<file path="src/rtl/mem_arb_pkg.sv">
// -----------------------------------------------------------------------------
// mem_arb_pkg
// Shared types and constants for the two-master memory arbiter:
//   - state_t  : arbiter FSM states (IDLE, ACCESS, DONE)
//   - req_id_t : requester identity (instruction fetch / data memory)
//   - default width constants and the wait counter width
// -----------------------------------------------------------------------------
package mem_arb_pkg;

    localparam int DEF_DATA_W      = 64;
    localparam int DEF_ADDR_W      = 64;
    localparam int DEF_WAIT_CYCLES = 2;
    localparam int CNT_W           = 4;   // wait counter width, WAIT_CYCLES 0..15

    typedef enum logic [1:0] {
        ST_IDLE   = 2'd0,
        ST_ACCESS = 2'd1,
        ST_DONE   = 2'd2
    } state_t;

    typedef enum logic {
        REQ_IF = 1'b0,
        REQ_DM = 1'b1
    } req_id_t;

endpackage

</file>
<file path="src/rtl/mem_arb_wait_cnt.sv">
// -----------------------------------------------------------------------------
// mem_arb_wait_cnt
// Down-counter that times the ACCESS phase. Loaded on entry to ACCESS,
// decremented each ACCESS cycle, saturates at zero (never wraps).
// Ports:
//   clk, rst_n : clock, asynchronous active-low reset (count -> 0)
//   load       : load load_val (takes precedence over dec)
//   load_val   : value to load
//   dec        : decrement request, ignored once the count is zero
//   zero       : count equals zero
// -----------------------------------------------------------------------------
module mem_arb_wait_cnt
    import mem_arb_pkg::*;
(
    input  logic             clk,
    input  logic             rst_n,
    input  logic             load,
    input  logic [CNT_W-1:0] load_val,
    input  logic             dec,
    output logic             zero
);

    logic [CNT_W-1:0] cnt;

    // NOTE: sequential state uses non-blocking assignments so every flop
    // samples its inputs as they were before the edge.
    always_ff @(posedge clk or negedge rst_n) begin
        if (!rst_n) begin
            cnt <= '0;
        end else if (load) begin
            cnt <= load_val;
        end else if (dec && (cnt != '0)) begin
            cnt <= cnt - 1'b1;
        end
    end

    assign zero = (cnt == '0);

endmodule

</file>
<file path="src/rtl/mem_arbiter.sv">
// -----------------------------------------------------------------------------
// mem_arbiter
// Arbitrates an instruction-fetch port (if_*) and a data port (dm_*) onto one
// shared memory with a fixed access time of WAIT_CYCLES+1 cycles.
//
// Transaction: IDLE samples the requests and latches the winner's id, address,
// write data and write enable; ACCESS drives the shared bus from the latched
// copy for WAIT_CYCLES+1 cycles (write strobe / read capture on the last one);
// DONE pulses the winner's done for one cycle, then back to IDLE.
//
// Configuration macro:
//   MEM_ARB_ROUND_ROBIN_EN  defined   : a tie goes to the requester that was
//                                       not granted last (dm wins the first)
//                           undefined : dm always wins a tie
//
// Ports:
//   clk, rst_n                 : clock, asynchronous active-low reset
//   if_req, if_addr            : fetch request and address
//   if_rdata, if_done          : fetched word (registered), completion pulse
//   dm_req, dm_we, dm_addr,
//   dm_wdata                   : data request, write enable, address, store data
//   dm_rdata, dm_done          : load data (registered), completion pulse
//   mem_a, mem_wd, mem_we      : shared memory address, write data, write strobe
//   mem_rd                     : shared memory combinational read data
//   busy                       : high whenever the FSM is not in IDLE
// -----------------------------------------------------------------------------
module mem_arbiter
    import mem_arb_pkg::*;
#(
    parameter int DATA_W      = DEF_DATA_W,
    parameter int ADDR_W      = DEF_ADDR_W,
    parameter int WAIT_CYCLES = DEF_WAIT_CYCLES
) (
    input  logic              clk,
    input  logic              rst_n,
    input  logic              if_req,
    input  logic [ADDR_W-1:0] if_addr,
    output logic [DATA_W-1:0] if_rdata,
    output logic              if_done,
    input  logic              dm_req,
    input  logic              dm_we,
    input  logic [ADDR_W-1:0] dm_addr,
    input  logic [DATA_W-1:0] dm_wdata,
    output logic [DATA_W-1:0] dm_rdata,
    output logic              dm_done,
    output logic [ADDR_W-1:0] mem_a,
    output logic [DATA_W-1:0] mem_wd,
    output logic              mem_we,
    input  logic [DATA_W-1:0] mem_rd,
    output logic              busy
);

    state_t            state;
    state_t            state_next;
    req_id_t           winner;
    req_id_t           lat_id;
    logic [ADDR_W-1:0] lat_addr;
    logic [DATA_W-1:0] lat_wdata;
    logic              lat_we;
    logic              start;
    logic              cnt_zero;
    logic              last_access;

    // A transaction starts only from IDLE; requests in ACCESS/DONE are ignored.
    assign start       = (state == ST_IDLE) && (if_req || dm_req);
    assign last_access = (state == ST_ACCESS) && cnt_zero;

`ifdef MEM_ARB_ROUND_ROBIN_EN
    req_id_t last_grant;

    always_comb begin
        if (if_req && dm_req) begin
            winner = (last_grant == REQ_DM) ? REQ_IF : REQ_DM;
        end else if (dm_req) begin
            winner = REQ_DM;
        end else begin
            winner = REQ_IF;
        end
    end

    // Resets to REQ_IF so the data port wins the first tie.
    always_ff @(posedge clk or negedge rst_n) begin
        if (!rst_n) begin
            last_grant <= REQ_IF;
        end else if (start) begin
            last_grant <= winner;
        end
    end
`else
    assign winner = dm_req ? REQ_DM : REQ_IF;
`endif

    mem_arb_wait_cnt u_wait_cnt (
        .clk      (clk),
        .rst_n    (rst_n),
        .load     (start),
        .load_val (CNT_W'(WAIT_CYCLES)),
        .dec      (state == ST_ACCESS),
        .zero     (cnt_zero)
    );

    // Snapshot of the granted request; ACCESS never looks at live inputs, so
    // a requester may drop req mid-access without disturbing the transfer.
    always_ff @(posedge clk or negedge rst_n) begin
        if (!rst_n) begin
            lat_id    <= REQ_IF;
            lat_addr  <= '0;
            lat_wdata <= '0;
            lat_we    <= 1'b0;
        end else if (start) begin
            lat_id <= winner;
            if (winner == REQ_DM) begin
                lat_addr  <= dm_addr;
                lat_wdata <= dm_wdata;
                lat_we    <= dm_we;
            end else begin
                lat_addr  <= if_addr;
                lat_wdata <= '0;
                lat_we    <= 1'b0;       // fetches never write
            end
        end
    end

    // Read data is captured at the end of the last ACCESS cycle into the
    // winner's register only; the other port keeps its previous word.
    always_ff @(posedge clk or negedge rst_n) begin
        if (!rst_n) begin
            if_rdata <= '0;
            dm_rdata <= '0;
        end else if (last_access && !lat_we) begin
            if (lat_id == REQ_DM) begin
                dm_rdata <= mem_rd;
            end else begin
                if_rdata <= mem_rd;
            end
        end
    end

    always_ff @(posedge clk or negedge rst_n) begin
        if (!rst_n) begin
            state <= ST_IDLE;
        end else begin
            state <= state_next;
        end
    end

    // Outputs decode the current state, so an asynchronous reset drops them
    // immediately and an aborted write never strobes or reports done.
    always_comb begin
        // NOTE: every output of this block gets a default first so no path
        // through the case leaves one unassigned (which would infer a latch).
        state_next = state;
        mem_a      = '0;
        mem_wd     = '0;
        mem_we     = 1'b0;
        if_done    = 1'b0;
        dm_done    = 1'b0;
        busy       = 1'b1;
        case (state)
            ST_IDLE: begin
                busy = 1'b0;
                if (if_req || dm_req) begin
                    state_next = ST_ACCESS;
                end
            end
            ST_ACCESS: begin
                mem_a  = lat_addr;
                mem_wd = lat_wdata;
                if (cnt_zero) begin
                    mem_we     = lat_we;
                    state_next = ST_DONE;
                end
            end
            ST_DONE: begin
                if_done    = (lat_id == REQ_IF);
                dm_done    = (lat_id == REQ_DM);
                state_next = ST_IDLE;
            end
            default: begin
                busy       = 1'b0;
                state_next = ST_IDLE;
            end
        endcase
    end

endmodule

</file>
<file path="config.mk">
export PLATFORM = asap7
export DESIGN_NAME = mem_arbiter
export DESIGN_NICKNAME = d
export VERILOG_FILES = /design/src/rtl/mem_arb_pkg.sv /design/src/rtl/mem_arb_wait_cnt.sv /design/src/rtl/mem_arbiter.sv
export SDC_FILE = /design/constraint.sdc
export NUM_CORES = 1
export LEC_CHECK = 0
export BUFFER_PORTS_ARGS = -buffer_cell BUFx2_ASAP7_75t_R
export CAP_MARGIN = 20
export CORE_MARGIN = 2
export CORE_UTILIZATION = 48
export CORNER = BC
export CTS_BUF_LIST = BUFx4_ASAP7_75t_R BUFx8_ASAP7_75t_R
export DETAILED_ROUTE_END_ITERATION = 10
export PLACE_DENSITY_LB_ADDON = 0.1
export RECOVER_POWER = 50
export SLEW_MARGIN = 10
export SYNTH_ARGS = -nofsm -noshare
export SYNTH_HDL_FRONTEND = slang
export SYNTH_HIERARCHICAL = 1
export SYNTH_MINIMUM_KEEP_SIZE = 0
export SYNTH_SLANG_ARGS = --single-unit
</file>
<file path="constraint.sdc">
# times in ps, capacitances in fF
create_clock -name clk -period 230 [get_ports clk]
set_input_delay 23 -clock clk [delete_from_list [all_inputs] [get_ports clk]]
set_output_delay 23 -clock clk [all_outputs]
set_load 0.5 [all_outputs]
</file>
==> out/metrics.cfg, run 1 <==
[layout]
antennaDiodeCount=0
drive_gt1_share_pct=57.8
nFillCells=1535
post-route-util_pct=81.2
fin_cells=3061
area_delta_synth_final_pct=65.2
fin_nets=3152

[min_path]
hold_depth=5
hold_class=in -> reg

[yosys]
synth-seq-area-share_pct=51.7
synthDistinctLibCells=27
yosysWarningCount=33
synth_cells=1344
ys_seq_elements=264
syn_area_per_cell_um2=0.144
syn_area_um2=194

[routing]
viasPerCell=7.13
first_pass_iters=4
wl_um=8300
wire_per_inst_um=2.71
vias=21800
drc_errors=0
ant_nets=0
drtIter0Drc=667

[power]
power_density_nw_per_um2=36200
total_power_mw=11.6
p_leak_nw=167
ir_drop_uv=10600

[critical_path]
slowest_stage=DFFASRHQNx1
worstRegToRegCells=6
critical_path_class=reg -> out
crit_arrival_ps=225
crit_chain=INVx3 > NAND2x2 > BUFx6f > BUFx10 > NOR2x1 > BUFx2
worstSetupEndpointType=output port
critPathMaxFanout=5
cpPeakStageDelay_ps=48
critical_path_required_ps=207
cp-start-kind=register

[cts]
numCtsBuffers=30
cts_sinks=264
clk_latency_ps=77
clk_path_buf_depth=3
htreeDepth=1
tritoncts=built
cts_root_buffer=BUFx4
path_clk_slew_ps=13

[run_status]
status=complete, but fails checks
violations=negative setup slack

[floorplan]
fp.dieH_um=24.1
core_area_um2=394
rows=73
initial_core_util_pct=49.1
die_w_um=24.1
die_area_um2=580
io_pins=521

[global_routing]
grt_pass1_vias=17300
grt_max_degree=92
grt_usage_pct=13.7
globalRoute.totalOverflow=0
grt_first_pass_wirelength_um=10200

[placement]
pre_cts_ws_ps=23.4
dp_hpwl_um=4450
gp_routability_congestion=0.589
portBuffers=520
dp_cells=2172

[timing]
slew_viol_final=0
setup_tns_ps=-1109
period_needed_ps=248
hold_viol_final=0
worstMarginPinSlew_ps=154
fin_ws_ps=-18.0
slew_headroom_pct=52.0
fin_crit_sh_pct=108
setup_viol=136
rsz0062_at_grt=yes
timing.fmax_mhz=4030
skew_ps=6.29

[job]
max-cap-violations=0

[flip-flops by register name, summed over array words and instances, names as in the netlist]
| name | cells |
|---|---|
| lat_we | 1 |
| lat_addr | 64 |
| state | 2 |
| dm_rdata | 64 |
| lat_id | 1 |
| lat_wdata | 64 |
| if_rdata | 64 |
| u_wait_cnt/cnt | 4 |
[logic make-up after synthesis]
group / synth area share, %
DFF: 51.7
other: 0.0678
xor gates and xnor gates: 0.0829
and+or+nand+nor: 17.5
AOI/OAI and AO/OA: 19.1
buffers and inverters: 11.5
[Yosys cell counts]
cell type | number | area (um2)
BUFx4f | 5 | 0.583
AND4x2 | 2 | 0.233
OA31x2 | 2 | 0.437
INVx1 | 264 | 11.5
AOI21x1 | 65 | 7.58
TIELOx1 | 1 | 0.0437
TIEHIx1 | 2 | 0.0875
AO32x1 | 66 | 7.70
AND2x4 | 1 | 0.146
AOI211x1 | 1 | 0.175
AO222x2 | 1 | 0.175
OR5x1 | 128 | 14.9
OAI21x1 | 2 | 0.233
OR2x2 | 2 | 0.175
AND3x1 | 70 | 6.12
DFFASRHQNx1 | 264 | 100
XOR2x2 | 1 | 0.160
NAND2x1 | 67 | 5.86
INVx2 | 2 | 0.117
BUFx2 | 134 | 9.77
AO21x1 | 1 | 0.0875
OA211x2 | 64 | 7.46
AND2x2 | 1 | 0.0875
AND5x2 | 2 | 0.583
OA21x2 | 128 | 13.1
BUFx6f | 2 | 0.292
NOR2x1 | 66 | 5.77
[power by group]
part           switching [mW]  total, mW  internal, mW
clock network           0.646       1.57         0.921
registers               0.501       3.61          3.11
logic                    3.02       6.40          3.39
total                    4.16       11.6          7.42
[placed cells by master, fill, tap and decap left out, drive strengths merged]
master / count
BUF: 1442
INV: 271
TIEHI: 265
DFFASRHQN: 264
OR5: 128
OA21: 128
AND3: 70
NAND2: 67
AO32: 66
NOR2: 66
AOI21: 65
OA211: 64
TIELO: 3
OAI21: 2
AND5: 2
AND4: 2
OR2: 2
OA31: 2
AND2: 2
XOR2: 1
AOI211: 1
AO21: 1
AO222: 1
[layout make-up]
| type | instances | area [um2] | area share [%] |
|---|---|---|---|
| clock inverters | 4 | 0.248 | 0.0775 |
| multi-input cells | 670 | 72.7 | 22.8 |
| clock buffers | 52 | 8.30 | 2.60 |
| repair buffers | 1390 | 110 | 34.5 |
| well taps | 146 | 4.26 | 1.33 |
| tie cells | 268 | 11.7 | 3.67 |
| repair inverters | 1 | 0.0875 | 0.0274 |
| flip-flops and latches | 264 | 100 | 31.3 |
| inverters | 266 | 11.9 | 3.71 |
[final timing paths]
path                                          start                        end  slack, ps
max                            state[0]$_DFFE_PN0P_                   mem_a[9]        -18
min                                      mem_rd[14]   dm_rdata[14]$_DFFE_PN0P_          7
max reg2reg                    state[0]$_DFFE_PN0P_  lat_wdata[57]$_DFFE_PN0P_         -7
min reg2reg                lat_addr[18]$_DFFE_PN0P_   lat_addr[18]$_DFFE_PN0P_         41
max in group asynchronous                     rst_n  lat_wdata[37]$_DFFE_PN0P_        151
min in group asynchronous                     rst_n   if_rdata[25]$_DFFE_PN0P_         24
[stage by stage]
stage	area, um2	hold slack [ps]
4_1_cts	291	-32.4
6_report	320	6.75
5_1_grt	320	1.80
3_5_place_dp	242	35.5
3_3_place_gp	242	34.0
2_1_floorplan	205	6.10
[routing by layer]
layer | wire (um) | vias up | track usage, %
M7 | 14 | - | 0
M6 | 12 | 6 | 0.146
M5 | 597 | 17 | 5.29
M4 | 1520 | 483 | 7.44
M3 | 3980 | 2604 | 26.8
M2 | 2180 | 11300 | 27.9
M1 | - | 7466 | -
[worst max-delay path, delay by kind of cell (launching register included)]
family / cells / cell delay [ps]
buffers and inverters: 4 / 67
flip-flops: 1 / 48
AND/OR/NAND/NOR: 2 / 26
[what timing repair did]
action	4_1_cts	5_1_grt
hold buffers	452	327
pin swaps	31	13
endpoints found under the hold margin	322	197
gates resized for setup	163	50
setup endpoints to repair	132	236
setup buffers	13	16
cloned	16	9
(Power assumes the default switching activity.)
==> run 2, diff against run 1 <==
Settings changed: GPL_ROUTABILITY_DRIVEN set to 0, REMOVE_ABC_BUFFERS set to 1.
==> out/metrics.cfg, run 2 (synthesis results as in run 1) <==
[floorplan]
core_area_um2=394  ; unchanged
fp.dieH_um=24.1  ; unchanged
die_area_um2=580  ; unchanged
die_w_um=24.1  ; unchanged
initial_core_util_pct=49.1  ; unchanged
rows=73  ; unchanged
io_pins=521  ; unchanged

[routing]
first_pass_iters=4  ; unchanged
drtIter0Drc=684  ; was 667
wire_per_inst_um=2.86  ; was 2.71 um
wl_m4_um=1740  ; was 1520 um
wl_um=8820  ; was 8300 um
m2_length_um=2250  ; was 2180 um
routed-wl-m3_um=4190  ; was 3980 um
viasPerCell=7.38  ; was 7.13
drc_errors=0  ; unchanged
vias=22800  ; was 21800
ant_nets=0  ; unchanged

[critical_path]
worstSetupEndpointType=output port  ; unchanged
worstRegToRegCells=9  ; was 6
reg2reg_to=lat_wdata[58]$_DFFE_PN0P_  ; was lat_wdata[57]$_DFFE_PN0P_
critical_path_required_ps=207  ; about the same
cpPeakStageDelay_ps=45  ; was 48 ps
critPathMaxFanout=9  ; was 5
cp-start-kind=register  ; unchanged
crit_arrival_ps=232  ; was 225 ps
slowest_stage=DFFASRHQNx1  ; unchanged
r2r-start=state[0]$_DFFE_PN0P_  ; unchanged
critical_path_class=reg -> out  ; unchanged
r2r_slack_ps=4  ; was -7 ps
crit_chain=BUFx3 > INVx4 > BUFx12f > BUFx12f > AND3x1 > BUFx3  ; was INVx3 > NAND2x2 > BUFx6f > BUFx10 > NOR2x1 > BUFx2

[global_routing]
grt_first_pass_wirelength_um=10400  ; was 10200 um
grt_max_degree=132  ; was 92
grt_pass1_vias=17900  ; was 17300
globalRoute.totalOverflow=0  ; unchanged
grt_usage_pct=14.0  ; was 13.7%

[placement]
portBuffers=520  ; unchanged
placed_area_um2=242  ; about the same
dp_cells=2179  ; was 2172
dp_hpwl_um=4530  ; was 4450 um

[timing]
slew_headroom_pct=37.8  ; was 52.0%
fin_crit_sh_pct=111  ; was 108%
fin_ws_ps=-25.1  ; was -18.0 ps
hold_viol_final=0  ; unchanged
slew_viol_final=0  ; unchanged
setup_viol=130  ; was 136
worstMarginPinSlew_ps=199  ; was 154 ps
timing.fmax_mhz=3920  ; was 4030 MHz
skew_ps=6.34  ; was 6.29 ps
hold_ws_ps=3.90  ; was 6.75 ps
rsz0062_at_grt=yes  ; unchanged
period_needed_ps=255  ; was 248 ps

[min_path]
hold_depth=5  ; unchanged
min_to=if_rdata[33]$_DFFE_PN0P_  ; was dm_rdata[14]$_DFFE_PN0P_
hold_class=in -> reg  ; unchanged
min_from=mem_rd[33]  ; was mem_rd[14]

[cts]
clk_latency_ps=79  ; was 77 ps
cts_root_buffer=BUFx4  ; unchanged
numCtsBuffers=31  ; was 30
tritoncts=built  ; unchanged
cts_sinks=264  ; unchanged
htreeDepth=1  ; unchanged
clk_path_buf_depth=3  ; unchanged
path_clk_slew_ps=13  ; about the same

[job]
max-cap-violations=0  ; unchanged

[layout]
area_delta_synth_final_pct=67.6  ; was 65.2%
drive_gt1_share_pct=58.7  ; was 57.8%
antennaDiodeCount=0  ; unchanged
finalInstanceArea_um2=324  ; was 320 um2
multi_input_area_um2=73.6  ; was 72.7 um2
ff_latch_area_um2=100  ; unchanged
layout_commonest_cell=BUFx2  ; unchanged
nFillCells=1390  ; was 1535
final_cell_mix=1187 x BUFx2, 265 x TIEHIx1, 264 x DFFASRHQNx1  ; was 1214 x BUFx2, 265 x TIEHIx1, 264 x DFFASRHQNx1
fin_cells=3089  ; was 3061
fin_nets=3181  ; was 3152

[power]
p_leak_nw=171  ; was 167 nW
ir_drop_uv=13100  ; was 10600 uV
total_power_mw=11.9  ; was 11.6 mW
power_density_nw_per_um2=36700  ; was 36200 nW/um2

[run_status]
status=complete, but fails checks  ; unchanged
violations=negative setup slack  ; unchanged

## run 2: cell count changes in the layout (fill, tap and decap cells not counted), sizes merged
cell | previous run | this run
BUF | 1442 | 1462
INV | 271 | 279
## run 2: report_power, final
part | total, mW | switching [mW] | internal [mW]
Sequential | 3.65 | 0.535 | 3.11
Clock | 1.47 | 0.670 | 0.800
Combinational | 6.77 | 3.15 | 3.63
Total | 11.9 | 4.35 | 7.54
## run 2: critical path, delay by kind of cell (launching register included)
| family | cells | cell delay, ps |
|---|---|---|
| and+or+nand+nor | 1 | 22 |
| DFF | 1 | 45 |
| buffers and inverters | 5 | 77 |
## run 2: repair_timing
item                       in CTS  in global routing
setup endpoints to repair     132                238
hold endpoints to repair      317                178
hold buffers                  455                324
setup buffers                  18                 27
gates cloned                   15                 19
resized for setup             145                134
pin swaps                      38                 18
## run 2: cell type report
cell class / count / share of cell area (%)
Timing Repair Buffer: 1419 / 35.5
Sequential cell: 264 / 30.9
Clock buffer: 43 / 2.16
Clock inverter: 13 / 0.252
Tie cell: 268 / 3.62
Tap cell: 146 / 1.31
Multi-Input combinational cell: 670 / 22.7
Inverter: 266 / 3.64
## run 2: how the worst max path moves through the flow
stage	from	end	slack [ps]	depth (start not counted)
floorplan	state[0]$_DFFE_PN0P_	u_wait_cnt/cnt[2]$_DFFE_PN0P_	-647	6
global placement	state[1]$_DFFE_PN0P_	lat_addr[26]$_DFFE_PN0P_	14	6
detailed placement	state[1]$_DFFE_PN0P_	lat_addr[32]$_DFFE_PN0P_	11	6
CTS	state[0]$_DFFE_PN0P_	mem_wd[37]	-12	5
global route	state[0]$_DFFE_PN0P_	mem_a[40]	-31	7
finish	state[0]$_DFFE_PN0P_	mem_wd[3]	-25	6
## run 2: layer usage
| layer | track usage, % | vias to the layer above | part of all wire [%] |
|---|---|---|---|
| M1 | - | 7523 | - |
| M2 | 28.7 | 11600 | 26 |
| M3 | 27.0 | 3059 | 47 |
| M4 | 7.51 | 565 | 20 |
| M5 | 5.74 | 12 | 7.2 |
| M6 | 0.0520 | 0 | 0.045 |
| M7 | 0 | - | 0 |
## run 2: through the flow
stage	worst slack, ps	TNS, ps	util, %
after floorplan	-647	-163404	-
after global placement	13.5	0	61.5
after detailed placement	10.7	0	61.5
after CTS	-11.9	-1155	73.9
after global routing	-31.5	-3433	82.3
final	-25.1	-2344	82.3
==> run 3, diff against run 2 <==
Settings changed: PLACE_DENSITY set to 0.77, PLACE_DENSITY_LB_ADDON 0.1 to unset.
==> out/metrics.cfg, run 3 (synthesis results as in run 1) <==
[global_routing]
grt_max_degree=132  ; unchanged
m3_usage_pct=27.7  ; was 27.0%
gr-usage-m4_pct=9.06  ; was 7.51%
grt_first_pass_wirelength_um=10700  ; was 10400 um
busiest_layer=M2  ; unchanged
grt_pass1_vias=18000  ; was 17900
globalRoute.totalOverflow=0  ; unchanged
m2_usage_pct=29.3  ; was 28.7%
grt_usage_pct=14.4  ; was 14.0%

[floorplan]
fp.dieH_um=24.1  ; unchanged
core_area_um2=394  ; unchanged
rows=73  ; unchanged
die_w_um=24.1  ; unchanged
io_pins=521  ; unchanged
die_area_um2=580  ; unchanged
initial_core_util_pct=49.1  ; unchanged

[placement]
dp_hpwl_um=4500  ; was 4530 um
dp_cells=2179  ; unchanged
pre_cts_ws_ps=27.6  ; was 10.7 ps
portBuffers=520  ; unchanged
placed_area_um2=242  ; about the same

[power]
pwr-share-comb_pct=55.8  ; was 57.0%
swShare_pct=37.3  ; was 36.6%
p_switching_mw=4.40  ; was 4.35 mW
ir_drop_uv=11000  ; was 13100 uV
p_leak_nw=164  ; was 171 nW
power_density_nw_per_um2=37000  ; was 36700 nW/um2
clkPwrFrac_pct=13.0  ; was 12.4%
seqPwrFrac_pct=31.2  ; was 30.7%
p_int_mw=7.40  ; was 7.54 mW

[layout]
nFillCells=1261  ; was 1390
drive_gt1_share_pct=58.3  ; was 58.7%
fin_cells=3060  ; was 3089
finalInstanceArea_um2=319  ; was 324 um2
final_cell_mix=1215 x BUFx2, 265 x TIEHIx1, 264 x DFFASRHQNx1  ; was 1187 x BUFx2, 265 x TIEHIx1, 264 x DFFASRHQNx1
ff_latch_area_um2=100  ; unchanged
antennaDiodeCount=0  ; unchanged
post-route-util_pct=81.0  ; was 82.3%
layout_commonest_cell=BUFx2  ; unchanged
fin_nets=3151  ; was 3181
area_delta_synth_final_pct=64.9  ; was 67.6%
multi_input_area_um2=73.7  ; was 73.6 um2

[min_path]
hold_class=in -> reg  ; unchanged
hold_depth=4  ; was 5

[critical_path]
critical_path_required_ps=207  ; about the same
worstSetupEndpointType=output port  ; unchanged
cp-start-kind=register  ; unchanged
critPathMaxFanout=5  ; was 9
worstRegToRegCells=8  ; was 9
crit_arrival_ps=236  ; was 232 ps
critical_path_class=reg -> out  ; unchanged

[job]
max-cap-violations=0  ; unchanged

[cts]
cts_root_buffer=BUFx4  ; unchanged
clk_latency_ps=82  ; was 79 ps
numCtsBuffers=31  ; unchanged
path_clk_slew_ps=12  ; was 13 ps
cts_sinks=264  ; unchanged
htreeDepth=1  ; unchanged
clk_path_buf_depth=3  ; unchanged
tritoncts=built  ; unchanged

[routing]
drc_errors=0  ; unchanged
ant_nets=0  ; unchanged
viasPerCell=7.52  ; was 7.38
first_pass_iters=4  ; unchanged
vias=23000  ; was 22800
wl_um=9110  ; was 8820 um
drtIter0Drc=857  ; was 684
wire_per_inst_um=2.98  ; was 2.86 um

[timing]
worstMarginPinSlew_ps=158  ; was 199 ps
setup_viol=264  ; was 130
rsz0062_at_grt=yes  ; unchanged
hold_ws_ps=-0.346  ; was 3.90 ps
slew_viol_final=0  ; unchanged
fin_ws_ps=-28.8  ; was -25.1 ps
fin_crit_sh_pct=113  ; was 111%
hold_viol_final=1  ; was 0
period_needed_ps=259  ; was 255 ps
timing.fmax_mhz=3860  ; was 3920 MHz
skew_ps=8.16  ; was 6.34 ps
slew_headroom_pct=50.6  ; was 37.8%

[run_status]
violations=negative hold slack, negative setup slack  ; was negative setup slack
status=complete, but fails checks  ; unchanged

## run 3: path summary, 6_finish.rpt
| kind | start | to | slack, ps |
|---|---|---|---|
| max | state[0]$_DFFE_PN0P_ | mem_a[47] | -29 |
| min | if_req | state[0]$_DFFE_PN0P_ | -0.3 |
| max reg2reg | state[0]$_DFFE_PN0P_ | dm_rdata[13]$_DFFE_PN0P_ | -18 |
| min reg2reg | lat_addr[2]$_DFFE_PN0P_ | lat_addr[2]$_DFFE_PN0P_ | 42 |
| max in group asynchronous | rst_n | lat_addr[36]$_DFFE_PN0P_ | 149 |
| min in group asynchronous | rst_n | dm_rdata[42]$_DFFE_PN0P_ | 19 |
## run 3: power groups by stage
stage / clock network (mW) / registers [mW] / logic (mW)
5_1_grt: 1.57 / 3.71 / 6.73
2_1_floorplan: 0 / 3.67 / 2.89
3_3_place_gp: 0 / 3.57 / 4.77
4_1_cts: 1.50 / 3.58 / 5.88
3_5_place_dp: 0 / 3.58 / 4.82
6_report: 1.54 / 3.69 / 6.58
## run 3: through the flow
step                setup TNS [ps]  power (mW)
global placement                 0        8.34
global route                 -3623        12.0
finish                       -3168        11.8
floorplan                  -163404        6.56
detailed placement               0        8.40
CTS                          -1675        11.0
## run 3: layout make-up
cell class | count | area share (%)
clock buffer | 51 | 2.45
clock inverter | 6 | 0.119
inverter | 266 | 3.70
multi-input combinational | 670 | 23.1
sequential | 264 | 31.4
tap | 146 | 1.33
tie | 268 | 3.67
timing repair buffer | 1389 | 34.3
## run 3: per-layer routing
metal,wire length (um),part of all wire [%]
M2,2190,24
M3,4130,45
M4,2080,23
M5,695,7.6
M6,4,0.044
M7,7,0.077
## run 3: timing repair
action,4_1_cts,5_1_grt
gates cloned,13,8
hold endpoints to repair,479,207
resized for setup,147,86
setup endpoints to repair,132,256
hold buffers,454,326
setup buffers,18,10
pin swaps,2,15
## run 3: worst max-delay path: stages, from the launching register on
cell         delay [ps]
DFFASRHQNx1          49
INVx2                16
NAND2x2              18
BUFx6f               20
BUFx4f               20
NOR2x1               10
BUFx3                16
